===== src/rtl/pipeline_pkg.sv =====
// Shared types and constants for the 3-stage RV32 pipeline hazard controller.
package pipeline_pkg;

  typedef enum logic [1:0] {
    PC_PLUS4  = 2'd0,
    PC_BRANCH = 2'd1,
    PC_MTVEC  = 2'd2,
    PC_MEPC   = 2'd3
  } pc_sel_e;

  typedef enum logic [1:0] {
    RUN      = 2'd0,
    MEM_WAIT = 2'd1,
    TRAP     = 2'd2
  } ctrl_state_e;

  typedef enum logic [3:0] {
    CAUSE_NONE   = 4'd0,
    CAUSE_BUSERR = 4'd5,
    CAUSE_IRQ    = 4'd11
  } cause_e;

  // addi x0, x0, 0 is what a flushed pipeline register holds
  localparam logic [31:0] NOP_INSTR = 32'h0000_0013;
  localparam logic [4:0]  REG_ZERO  = 5'd0;

endpackage


===== src/rtl/fwd_unit.sv =====
// MW -> DE operand forwarding compare; x0 is never forwarded.
module fwd_unit
  import pipeline_pkg::*;
(
  input  logic [4:0] rs1_addr,
  input  logic [4:0] rs2_addr,
  input  logic [4:0] rd_addr,
  input  logic       reg_wr,
  output logic       fwd_a,
  output logic       fwd_b
);

  assign fwd_a = reg_wr && (rd_addr != REG_ZERO) && (rd_addr == rs1_addr);
  assign fwd_b = reg_wr && (rd_addr != REG_ZERO) && (rd_addr == rs2_addr);

endmodule


===== src/rtl/pipeline_hazard_ctrl.sv =====
// Hazard/sequencing controller: stalls, flushes, forwarding, PC source,
// data-memory wait sequencing with bus-error timeout, interrupt entry and mret.
module pipeline_hazard_ctrl
  import pipeline_pkg::*;
#(
  parameter int MEM_TIMEOUT = 16,
  parameter int CNT_W       = 5
) (
  input  logic       clk,
  input  logic       rst_n,
  input  logic [4:0] rs1_addrDE,
  input  logic [4:0] rs2_addrDE,
  input  logic [4:0] rd_addrMW,
  input  logic       reg_wrMW,
  input  logic       rd_enMW,
  input  logic       wr_enMW,
  input  logic       is_mretMW,
  input  logic       dmem_ack,
  input  logic       br_takenDE,
  input  logic       irq_req,
  output logic       stall_IF,
  output logic       stall_MW,
  output logic       flush_DE,
  output logic       flush_MW,
  output logic       fwd_a,
  output logic       fwd_b,
  output logic [1:0] pc_sel,
  output logic       trap_take,
  output logic [3:0] trap_cause
);

  localparam logic [CNT_W-1:0] TIMEOUT_CNT = CNT_W'(MEM_TIMEOUT);

  ctrl_state_e      state_reg, state_next;
  logic [CNT_W-1:0] wait_cnt_reg, wait_cnt_next;
  cause_e           cause_reg, cause_next;

  logic mem_req;
  logic stall;
  logic fwd_a_raw, fwd_b_raw;

  assign mem_req = rd_enMW | wr_enMW;
  assign stall   = ((state_reg == RUN) && mem_req && !dmem_ack) ||
                   ((state_reg == MEM_WAIT) && !dmem_ack);

  fwd_unit u_fwd (
    .rs1_addr (rs1_addrDE),
    .rs2_addr (rs2_addrDE),
    .rd_addr  (rd_addrMW),
    .reg_wr   (reg_wrMW),
    .fwd_a    (fwd_a_raw),
    .fwd_b    (fwd_b_raw)
  );

  always_ff @(posedge clk) begin
    if (!rst_n) begin
      state_reg    <= RUN;
      wait_cnt_reg <= '0;
      cause_reg    <= CAUSE_NONE;
    end else begin
      state_reg    <= state_next;
      wait_cnt_reg <= wait_cnt_next;
      cause_reg    <= cause_next;
    end
  end

  // wait_cnt counts MEM_WAIT cycles; the RUN request cycle adds one stall cycle
  always_comb begin
    state_next    = state_reg;
    wait_cnt_next = wait_cnt_reg;
    cause_next    = cause_reg;
    case (state_reg)
      RUN: begin
        if (mem_req && !dmem_ack) begin
          state_next    = MEM_WAIT;
          wait_cnt_next = CNT_W'(1);
        end else if (irq_req && !mem_req) begin
          state_next = TRAP;
          cause_next = CAUSE_IRQ;
        end
      end
      MEM_WAIT: begin
        if (dmem_ack) begin
          state_next    = RUN;
          wait_cnt_next = '0;
        end else if (wait_cnt_reg == TIMEOUT_CNT) begin
          state_next = TRAP;
          cause_next = CAUSE_BUSERR;
        end else if (wait_cnt_reg < TIMEOUT_CNT) begin
          wait_cnt_next = wait_cnt_reg + CNT_W'(1);
        end
      end
      TRAP: begin
        state_next    = RUN;
        wait_cnt_next = '0;
      end
      default: begin
        state_next    = RUN;
        wait_cnt_next = '0;
      end
    endcase
  end

  // Redirects also apply in the MEM_WAIT ack cycle so a held branch is not lost
  always_comb begin
    stall_IF   = 1'b0;
    stall_MW   = 1'b0;
    flush_DE   = 1'b0;
    flush_MW   = 1'b0;
    fwd_a      = 1'b0;
    fwd_b      = 1'b0;
    pc_sel     = PC_PLUS4;
    trap_take  = 1'b0;
    trap_cause = CAUSE_NONE;
    if (rst_n) begin
      fwd_a = fwd_a_raw;
      fwd_b = fwd_b_raw;
      if (stall) begin
        stall_IF = 1'b1;
        stall_MW = 1'b1;
      end else if (state_reg == TRAP) begin
        trap_take  = 1'b1;
        trap_cause = cause_reg;
        pc_sel     = PC_MTVEC;
        flush_DE   = 1'b1;
        flush_MW   = 1'b1;
      end else if (is_mretMW) begin
        pc_sel   = PC_MEPC;
        flush_DE = 1'b1;
        flush_MW = 1'b1;
      end else if (br_takenDE) begin
        pc_sel   = PC_BRANCH;
        flush_DE = 1'b1;
      end
    end
  end

endmodule

===== config.mk =====
export PLATFORM = ihp-sg13g2
export DESIGN_NAME = pipeline_hazard_ctrl
export DESIGN_NICKNAME = d
export VERILOG_FILES = /design/src/rtl/pipeline_pkg.sv /design/src/rtl/fwd_unit.sv /design/src/rtl/pipeline_hazard_ctrl.sv
export SDC_FILE = /design/constraint.sdc
export NUM_CORES = 1
export LEC_CHECK = 0
export BUFFER_PORTS_ARGS = -buffer_cell sg13g2_buf_2
export CORE_AREA = 20 20 83 86
export DETAILED_ROUTE_END_ITERATION = 7
export DIE_AREA = 0 0 103 106
export SYNTH_ARGS = -nofsm -noshare
export SYNTH_HDL_FRONTEND = slang
export SYNTH_SLANG_ARGS = --single-unit

===== constraint.sdc =====
create_clock -name clk -period 1.15 [get_ports clk]
set_input_delay 0.23 -clock clk [delete_from_list [all_inputs] [get_ports clk]]
set_output_delay 0.23 -clock clk [all_outputs]
set_load 0.02 [all_outputs]

After elaboration in Yosys (flattened, before gate mapping)
Cells that the tools add are included.
{"block": "classes", "addsub": 1, "n_lt_le_gt_ge": 1, "n_eq_ne": 14, "n_mux": 39, "bitwise": 1, "reduce_logical": 17}
{"op": "2-to-1 mux 4 bit", "count": 7}
{"op": "2-to-1 mux 5 bit", "count": 4}
{"op": "2-to-1 mux 1 bit", "count": 17}
{"op": "2-to-1 mux 2 bit", "count": 8}
{"op": "== test 5 bit", "count": 2}
{"op": "case mux 5 bit (2 select lines)", "count": 1}
{"op": "logical AND 1 bit", "count": 8}
{"op": "case mux 4 bit (2 select lines)", "count": 1}
{"op": "inequality test 2 x 1 -> 1 bit, second input constant", "count": 3}
{"op": "inequality test 3 x 2 -> 1 bit, second input constant", "count": 2}
{"op": "adder 5 x 1 -> 5 bit, second input constant", "count": 1}
{"op": "== test 5 bit, second input constant", "count": 1}
{"op": "less-than comparator 5 bit, second input constant", "count": 1}
{"op": "AND reduction 5 bit", "count": 1}
{"op": "nonzero test 5 bit", "count": 1}
{"op": "inequality test 2 bit, second input constant", "count": 2}
{"op": "case mux 2 bit (2 select lines)", "count": 1}
{"op": "inequality test 3 x 1 -> 1 bit, second input constant", "count": 1}
{"op": "inequality test 3 bit, second input constant", "count": 1}
{"op": "AND reduction 3 bit", "count": 1}
{"op": "== test 2 x 1 -> 1 bit, second input constant", "count": 1}
{"op": "== test 2 bit, second input constant", "count": 1}
{"op": "logical NOT 1 bit", "count": 2}
{"op": "logical NOT 2 bit", "count": 1}
{"op": "other kinds (4)", "count": 4}
{"block": "word_totals", "regBits": 11, "in_bits": 24, "output_inout_bits": 13}

Logic depth before layout (Yosys ltp)
Gate-level depths: netlist (run 1).
{"block": "depth", "word_depth": 6, "ltp_mapped": 6, "mapped_depth_nobuf": 4}

Modules after synthesis
Synthesis (run 1) repeated with hierarchy kept, for this count alone.
{"block": "unflattened", "cells_unflattened": 113, "hier_area_um2": 1524.0}
{"mod": "pipeline_hazard_ctrl", "n_inst": 1, "cells_per_inst": 97, "area_each_um2": 1315.4}
{"mod": "fwd_unit", "n_inst": 1, "cells_per_inst": 16, "area_each_um2": 208.7}

Least setup slack after synthesis (run 1)
No wires, ideal clock.
{"block": "synth_path", "kind": "register -> output", "startpoint": "reg state_reg[0]", "endpoint": "out trap_cause[3]", "arrival_ns": 0.910, "required_time_ns": 0.920, "path_slack_ns": 0.010, "stages_incl_launch_ff": 7, "path_buffers": 2, "path_cell_list": "dfrbpq_1 buf_8 inv_1 nand2_1 nor2_1 and2_1 buf_1"}
{"block": "synth_between", "elab_chain_cells": 6, "elab_cells_between_ends": 10, "cone_classes": "eq/ne: 2; mux: 3; reduce/logical: 5"}
{"element": "start, declared", "line": "pipeline_hazard_ctrl.sv:34", "rtl": "ctrl_state_e state_reg, state_next;"}
{"element": "start signal, assigned", "line": "pipeline_hazard_ctrl.sv:61", "rtl": "state_reg <= state_next;"}
{"element": "logical NOT 2 bit", "line": "pipeline_hazard_ctrl.sv:43", "rtl": "assign stall = ((state_reg == RUN) && mem_req && !dmem_ack) ||"}
{"element": "logical AND 1 bit (2 in a row)", "line": "pipeline_hazard_ctrl.sv:43"}
{"element": "logical OR 1 bit", "line": "pipeline_hazard_ctrl.sv:43"}
{"element": "2-to-1 mux 4 bit (*)", "line": "pipeline_hazard_ctrl.sv:118", "rtl": "if (stall) begin"}
{"element": "2-to-1 mux 4 bit (*)", "line": "pipeline_hazard_ctrl.sv:115", "rtl": "if (rst_n) begin"}
{"element": "end, declared", "line": "pipeline_hazard_ctrl.sv:29", "rtl": "output logic [3:0] trap_cause"}
Mark *: on every way between the ends. The rest lies on a longest branch, timed or not.

Worst setup path after layout (run 1)
{"block": "layout_path", "startpoint": "in rd_enMW", "endpoint": "out pc_sel[1]"}
{"block": "layout_between", "elab_chain_cells": 6}
{"element": "start, declared", "line": "pipeline_hazard_ctrl.sv:15", "rtl": "input logic rd_enMW,"}
{"element": "bitwise OR 1 bit", "line": "pipeline_hazard_ctrl.sv:42", "rtl": "assign mem_req = rd_enMW | wr_enMW;"}
{"element": "logical AND 1 bit (2 in a row)", "line": "pipeline_hazard_ctrl.sv:43"}
{"element": "logical OR 1 bit", "line": "pipeline_hazard_ctrl.sv:43"}
{"element": "2-to-1 mux 2 bit", "line": "pipeline_hazard_ctrl.sv:118"}
{"element": "2-to-1 mux 2 bit", "line": "pipeline_hazard_ctrl.sv:115"}
{"element": "end, declared", "line": "pipeline_hazard_ctrl.sv:27", "rtl": "output logic [1:0] pc_sel,"}
Every way passes these cells.

==> reports/metrics.yaml, run 1 <==
status: "finished, final reports clean"
combPwrFrac: 0.206
regArea_um2: 493.5
synth.yosys.warnings: 1
drc: 0
synth_top_area_frac: 0.3462
cells_on_worst_reg2reg_path: 4
placeableCoreArea_um2: 3774
timing_worst_setup_path_type: "in2out"
detail_route.wl_per_cell_um: 21.83
cts.sinks: 10
hold_viol: 0
die_area_um2: 10920
synth_seq_cells: 10
grt_first_pass_wirelength_um: 5119
setup-tns-final_ps: 0
io_buffer_count: 36
worst_hold_path.num_cells: 3
power_switching_uw: 179.2
maxCapViolations: 0
end_kind: "primary output"
post-route-period-util: 0.9497
largest_reg_flops: 5
dpl.cell_count: 147
post_drt_via_cell_ratio: 5.298
hold_end: "cause_reg[2]$_SDFFE_PN0P_"
ff2ff_setup_slack_ps: 140
tritoncts: "done"
commonest_cells_in_the_netlist: "sg13g2_a21oi_1 (14), sg13g2_dfrbpq_1 (10), sg13g2_nand3_1 (8), sg13g2_inv_1 (7), sg13g2_nand2_1 (7)"
cts.htree.levels: 1
design.final.nets: 177
clock_latency_ps: 170
final_layout_size_suffix_gt1_frac: 0.3311
hpwl_um: 2780
cts-root-buf: "sg13g2_buf_2"
summed_instance_area_of_the_synthesized_netlist_um2: 1415
final_core_utilization: 0.4827
floorplan.initialDensity: 0.3750
pin_count_of_the_biggest_net_entering_global_routing: 9
overall_fraction_of_global_route_tracks_in_use: 0.04364
crit_arrival_ps: 860
critical_path.reg2reg.endpoint: "wait_cnt_reg[1]$_SDFFE_PN0P_"
timing_worst_slew_pin_value_ps: 302.5
insertedDiodeCount: 0
post_layout_nonfiller_instances: 151
clk_transition_reported_paths_ps: 60
clock_path_buffers: 2
setup_violations: 0
worstHoldStart: "rst_n"
holdCritPathClass: "in2reg"
endpoint_required_time_on_the_critical_path_ps: 920
synth.distinct_cells: 26
fill_cell_count: 254
ys_top_cells_by_area: "sg13g2_dfrbpq_1 (35%), sg13g2_a21oi_1 (9.0%), sg13g2_xnor2_1 (6.2%), sg13g2_nand3_1 (5.1%), sg13g2_xor2_1 (4.1%)"
final.min_clock_period_ps: 1092
ir_drop_uv: 5482
place_congestion: 0.6222
finalClockSkew_ps: 4.557
post_synth_inst_count: 104
vias_in_the_first_global_route: 848
multiInputGateArea_um2: 841.9
flow.area_growth_from_synthesis_pct: 28.72
fmax_mhz: 915.6
die_w_um: 103
floorplan.rows: 16
gr-total-overflow: 0
fin_total_pwr_uw: 792.7
startpoint_type: "input pin"
initialDrtViolationCount: 38
n_tap_cell: 0
routed_vias: 800
tritoncts.num_buffers: 3
die_h_um: 106
synth_most_common_cell: "sg13g2_a21oi_1"
cellLeakagePower_uw: 0.1265
cellInternalPower_uw: 613.4
firstDrtPassIters: 4
pwr_density_cell_nw_per_um2: 435.2
postRouteWirelength_um: 3297
antenna_found_initial: 0
synth_seq_area_share: 0.3462
synth.avg_cell_area_um2: 13.61
drv_fanout: 0
synth_top_area_cell: "sg13g2_dfrbpq_1"
number_of_antenna_violating_nets_in_the_routed_design: 0
power.switching_fraction: 0.2260
top_level_ports: 37
timing.slew.headroom: 0.8794
unrepaired_setup_endpoints_after_global_routing: "false"
report.final.slew_viol_count: 0
startpoint: "rd_enMW"
worstPathMaxFanout: 3
p_clk_frac: 0.164
ys.flop_type: "sg13g2_dfrbpq_1"
seqPwrFrac: 0.630
r2r-start: "state_reg[0]$_SDFFE_PN0P_"
-- metal layers --
layer   track usage  wire, µm  share of wire
Metal5            0         0              0
Metal4            0        98          0.030
Metal3      0.07571      1592           0.48
Metal2       0.1025      1606           0.49
-- how the worst max path moves through the flow --
stage | to | cells after the start | slack (ps)
after floorplan | trap_cause[3] | 6 | 10
after global placement | pc_sel[1] | 6 | 60
after detailed placement | flush_MW | 6 | 40
after CTS | trap_cause[1] | 5 | 30
after global routing | pc_sel[1] | 6 | 9
final | pc_sel[1] | 6 | 60
-- layout by cell type (no fill, tap or decap), types with 3 or more instances in the layout --
master	synthesis	layout
sg13g2_nor2_2	2	3
sg13g2_nor2b_1	3	3
sg13g2_tiehi	1	10
sg13g2_o21ai_1	5	5
sg13g2_inv_1	7	7
sg13g2_nor2_1	6	5
sg13g2_or2_1	3	3
sg13g2_buf_1	3	3
sg13g2_buf_2	0	39
sg13g2_nand2_1	7	6
sg13g2_xnor2_1	6	6
sg13g2_and2_1	4	4
sg13g2_xor2_1	4	4
sg13g2_dfrbpq_1	10	8
sg13g2_nor4_1	3	3
sg13g2_nor3_1	4	4
sg13g2_nand3_1	8	8
sg13g2_a21oi_1	14	14
-- cell type report --
| cell class | count | share of cell area |
|---|---|---|
| Multi-Input combinational cell | 82 | 0.4622 |
| Sequential cell | 10 | 0.2709 |
| Timing Repair Buffer | 39 | 0.1912 |
| Tie cell | 10 | 0.03984 |
| Inverter | 7 | 0.02092 |
| Clock buffer | 3 | 0.01494 |
-- stage by stage --
step / area [µm²] / hold WS (ps) / setup slack (ps)
floorplan: 1481 / 267.6 / 9.850
global placement: 1776 / 282.4 / 56.84
detailed placement: 1776 / 288.8 / 44.48
CTS: 1811 / 226.9 / 33.16
global route: 1822 / 235.5 / 9.185
finish: 1822 / 228.1 / 57.85
-- power by group through the flow --
stage	combinational, µW	sequential (µW)	clock (µW)
2_1_floorplan	102	503	0
3_5_place_dp	159	508	0
3_3_place_gp	157	508	0
5_1_grt	181	500	150
6_report	163	499	130
4_1_cts	161	500	135
-- cell families (layout without fill, tap and decap cells) --
| kind of cell | after synthesis | after routing | share of synthesized area |
|---|---|---|---|
| AND/OR/NAND/NOR | 50 | 50 | 0.3398 |
| other | 1 | 10 | 0.005128 |
| flip-flops | 10 | 10 | 0.3462 |
| XOR/XNOR | 10 | 10 | 0.1026 |
| buffers and inverters | 11 | 49 | 0.05898 |
| AO/OA/AOI/OAI | 22 | 22 | 0.1474 |
-- critical path, stage by stage --
cell	delay, ps
sg13g2_buf_2	70
sg13g2_or2_2	150
sg13g2_o21ai_1	120
sg13g2_a22oi_1	100
sg13g2_nor2_1	90
sg13g2_buf_2	120
-- repair_timing --
item,CTS,global route
resized for setup,3,1
hold buffers,0,0
setup buffers,0,1
setup endpoints to repair,3,4
(Power assumes the default switching activity.)
==> inputs of run 2 (changes only) <==
CAP_MARGIN = 15   (was default)
clock period = 1.2 ns   (was 1.15 ns; I/O delays follow)
==> reports/metrics.yaml, run 2 (synthesis results as in run 1) <==
antenna_found_initial: 0
tritoncts: "done"
largest_reg_flops: 5
post-route-period-util: 0.9345
tritoncts.num_buffers: 3
crit_arrival_ps: 880
routed_vias: 800
pin_count_of_the_biggest_net_entering_global_routing: 9
timing.slew.headroom: 0.8691
final.min_clock_period_ps: 1121
route.layer.metal2.wl_um: 1654
cts.sinks: 10
dpl_worst_slack_ps: 75.13
pwr_density_cell_nw_per_um2: 418.2
gr-total-overflow: 0
worst_slack_ps: 78.64
end_kind: "primary output"
floorplan.initialDensity: 0.3750
firstDrtPassIters: 4
number_of_antenna_violating_nets_in_the_routed_design: 0
clk_transition_reported_paths_ps: 70
die_area_um2: 10920
report.final.slew_viol_count: 0
ir_drop_uv: 3012
design.final.nets: 177
overall_fraction_of_global_route_tracks_in_use: 0.04267
crit_path_top_delay_cell: "sg13g2_dfrbpq_2"
setup_violations: 0
cts-root-buf: "sg13g2_buf_2"
timing.critical_path.buf_inv: 2
postRouteWirelength_um: 3340
startpoint_type: "flip-flop"
hold-worst-slack_ps: 235.0
grt_first_pass_wirelength_um: 5040
placeableCoreArea_um2: 3774
endpoint_required_time_on_the_critical_path_ps: 960
detail_route.wl_per_cell_um: 22.12
top_level_ports: 37
status: "finished, final reports clean"
initialDrtViolationCount: 22
most-common-layout-cells: "sg13g2_buf_2 (39), sg13g2_a21oi_1 (14), sg13g2_tiehi (10)"
vias_in_the_first_global_route: 809
cellLeakagePower_uw: 0.1280
max_stage_delay_ps: 220
floorplan.rows: 16
maxCapViolations: 0
fin_total_pwr_uw: 761.8
route.metal4.wl_um: 73
setup-tns-final_ps: 0
place_congestion: 0.6215
timing_worst_setup_path_type: "reg2out"
worst_path_dominant_cell_family: "compound AO/OA/AOI/OAI gates"
post_drt_via_cell_ratio: 5.298
clock_latency_ps: 170
drv_fanout: 0
hpwl_um: 2817
path_cells: "buf_1 > o21ai_1 > a22oi_1 > nor2_2 > buf_2"
final_common_cell: "sg13g2_buf_2"
unrepaired_setup_endpoints_after_global_routing: "false"
flow.area_growth_from_synthesis_pct: 28.72
finalClockSkew_ps: 8.036
metal3_length_um: 1612
timing_worst_slew_pin_value_ps: 328.2
clock_path_buffers: 2
final_layout_size_suffix_gt1_frac: 0.3311
insertedDiodeCount: 0
die_h_um: 106
io_buffer_count: 36
ff2ff_setup_slack_ps: 240
holdCritPathClass: "in2reg"
fmax_mhz: 891.8
hold_viol: 0
cts.htree.levels: 1
drc: 0
worstPathMaxFanout: 5
die_w_um: 103
n_tap_cell: 0
run 2: cell count changes in the layout (fill, tap and decap cells not counted):
cell,change
sg13g2_nor2_1,-1
sg13g2_nor2_2,+1
sg13g2_nand2_1,+1
sg13g2_nand2_2,-1
run 2: repair_timing:
item	in CTS	in global routing
hold buffers	0	0
resized for setup	1	3
setup buffers	0	1
pin swaps	0	1
endpoints found under the setup margin	2	6
run 2: final timing paths:
kind,from,endpoint,depth (start not counted)
worst min register to register,cause_reg[2]$_SDFFE_PN0P_,cause_reg[2]$_SDFFE_PN0P_,2
worst min-delay path,rst_n,cause_reg[2]$_SDFFE_PN0P_,3
worst max-delay path,state_reg[0]$_SDFFE_PN0P_,pc_sel[1],5
worst max register to register,wait_cnt_reg[1]$_SDFFE_PN0P_,cause_reg[1]$_SDFFE_PN0P_,4
run 2: per-stage QoR:
stage	cell area, µm²	instances	utilization
floorplan	1481	113	-
global placement	1776	147	0.4707
detailed placement	1776	147	0.4707
CTS	1805	150	0.4784
global route	1822	151	0.4827
finish	1822	151	0.4827
run 2: final cells by class:
type | count | area (µm²)
Sequential cell | 10 | 493.5
Fill cell | 240 | 1952
Timing Repair Buffer | 39 | 348.4
Tie cell | 10 | 72.58
Inverter | 7 | 38.10
Multi-Input combinational cell | 82 | 841.9
Clock buffer | 3 | 27.22
run 2: layer usage:
metal   global-route usage  vias up  share of wire
Metal4           0.0009195        0          0.022
Metal5                   0        -              0
Metal1                   -      447              -
Metal2              0.1021      339           0.50
Metal3             0.07209       14           0.48
run 2: power by group:
group | switching, µW | internal (µW)
Combinational | 84.5 | 71.4
Sequential | 12.7 | 466
Clock | 76.8 | 50.0
Total | 174 | 588
run 2: worst reg2reg max path: cells and delay by family, from the launching register on:
| family | cells | stage delay [ps] |
|---|---|---|
| AOI/OAI and AO/OA | 1 | 60 |
| and+or+nand+nor | 3 | 540 |
| DFF | 1 | 250 |
==> inputs of run 3 (changes only) <==
RECOVER_POWER = 25   (was default)
==> reports/metrics.yaml, run 3 (synthesis results as in run 1) <==
floorplan.rows: 16
initialDrtViolationCount: 34
post-route-period-util: 0.9344
drc: 0
cts_hold_repair.buffers: 0
clock_path_buffers: 2
drv_fanout: 0
post_layout_nonfiller_instances: 151
post_drt_via_cell_ratio: 5.258
status: "finished, final reports clean"
final_core_utilization: 0.4798
final.min_clock_period_ps: 1121
worstPathMaxFanout: 5
hpwl_um: 2817
clk_transition_reported_paths_ps: 70
top_level_ports: 37
cts-root-buf: "sg13g2_buf_2"
cts.sinks: 10
endpoint_required_time_on_the_critical_path_ps: 960
maxCapViolations: 0
multiInputGateArea_um2: 831.0
fin_total_pwr_uw: 760.9
clock_latency_ps: 170
detail_route.wl_per_cell_um: 22.13
die_area_um2: 10920
cts.htree.levels: 1
place_congestion: 0.6215
path_cells: "buf_1 > o21ai_1 > a22oi_1 > nor2_2 > buf_2"
post-route-cell-area_um2: 1811
vias_in_the_first_global_route: 809
postRouteWirelength_um: 3341
number_of_antenna_violating_nets_in_the_routed_design: 0
floorplan.initialDensity: 0.3750
dpl.cell_count: 147
timing_worst_setup_path_type: "reg2out"
end_kind: "primary output"
timing_worst_slew_pin_value_ps: 325.4
die_w_um: 103
io_buffer_count: 36
tritoncts.num_buffers: 3
final_layout_size_suffix_gt1_frac: 0.3245
ff2ff_setup_slack_ps: 130
finalClockSkew_ps: 6.478
setup-tns-final_ps: 0
startpoint_type: "flip-flop"
unrepaired_setup_endpoints_after_global_routing: "false"
final_common_cell: "sg13g2_buf_2"
crit_arrival_ps: 880
ir_drop_uv: 3011
placed_area_um2: 1776
design.final.nets: 177
firstDrtPassIters: 4
fill_cell_count: 242
setup_violations: 0
largest_reg_flops: 5
holdCritPathClass: "in2reg"
flow.area_growth_from_synthesis_pct: 27.95
report.final.slew_viol_count: 0
pwr_density_cell_nw_per_um2: 420.2
fmax_mhz: 891.8
routed_vias: 794
n_tap_cell: 0
die_h_um: 106
cellLeakagePower_uw: 0.1283
pin_count_of_the_biggest_net_entering_global_routing: 9
grt_first_pass_wirelength_um: 5040
tritoncts: "done"
placeableCoreArea_um2: 3774
hold_viol: 0
most-common-layout-cells: "sg13g2_buf_2 (39), sg13g2_a21oi_1 (14), sg13g2_tiehi (10)"
overall_fraction_of_global_route_tracks_in_use: 0.04267
crit_path_top_delay_cell: "sg13g2_dfrbpq_2"
timing.slew.headroom: 0.8702
antenna_found_initial: 0
max_stage_delay_ps: 220
gr-total-overflow: 0
insertedDiodeCount: 0
regArea_um2: 493.5
[run 3: layout make-up]
cell class                 count  area share
multi-input combinational     82      0.4589
sequential                    10      0.2725
timing repair buffer          39      0.1924
tie                           10     0.04008
inverter                       7     0.02104
clock buffer                   3     0.01503
[run 3: timing repair]
action                     4_1_cts  5_1_grt
pin swaps                        0        1
setup endpoints to repair        2        6
gates resized for setup          1        3
setup buffers                    0        1
[run 3: final timing paths]
| path | from | to | depth (start not counted) |
|---|---|---|---|
| worst max register to register | wait_cnt_reg[1]$_SDFFE_PN0P_ | cause_reg[1]$_SDFFE_PN0P_ | 4 |
| worst min-delay path | rst_n | cause_reg[2]$_SDFFE_PN0P_ | 3 |
| worst max-delay path | state_reg[0]$_SDFFE_PN0P_ | pc_sel[1] | 5 |
| worst min register to register | cause_reg[2]$_SDFFE_PN0P_ | cause_reg[2]$_SDFFE_PN0P_ | 2 |
[run 3: routing by layer]
layer | global-route usage | wire (µm) | vias to the layer above
Metal4 | 0.0009195 | 72 | 0
Metal3 | 0.07209 | 1602 | 14
Metal2 | 0.1021 | 1665 | 333
Metal5 | 0 | 0 | -
Metal1 | - | - | 447
[run 3: power breakdown]
part | total, µW | switching [µW] | internal, µW
registers | 478 | 12.2 | 466
clock network | 128 | 78.0 | 50.1
logic | 154 | 84.5 | 69.9
[run 3: metrics by stage]
stage	hold slack, ps	worst slack [ps]
6_report	235.1	78.69
5_1_grt	247.9	1.171
3_5_place_dp	287.6	75.13
2_1_floorplan	267.6	49.85
4_1_cts	242.7	23.67
3_3_place_gp	282.6	90.54
[run 3: critical path, delay by kind of cell, from the launching register on]
family,cells,cell delay (ps)
AOI/OAI and AO/OA,2,230
DFF,1,220
buffers and inverters,2,210
and+or+nand+nor,1,70
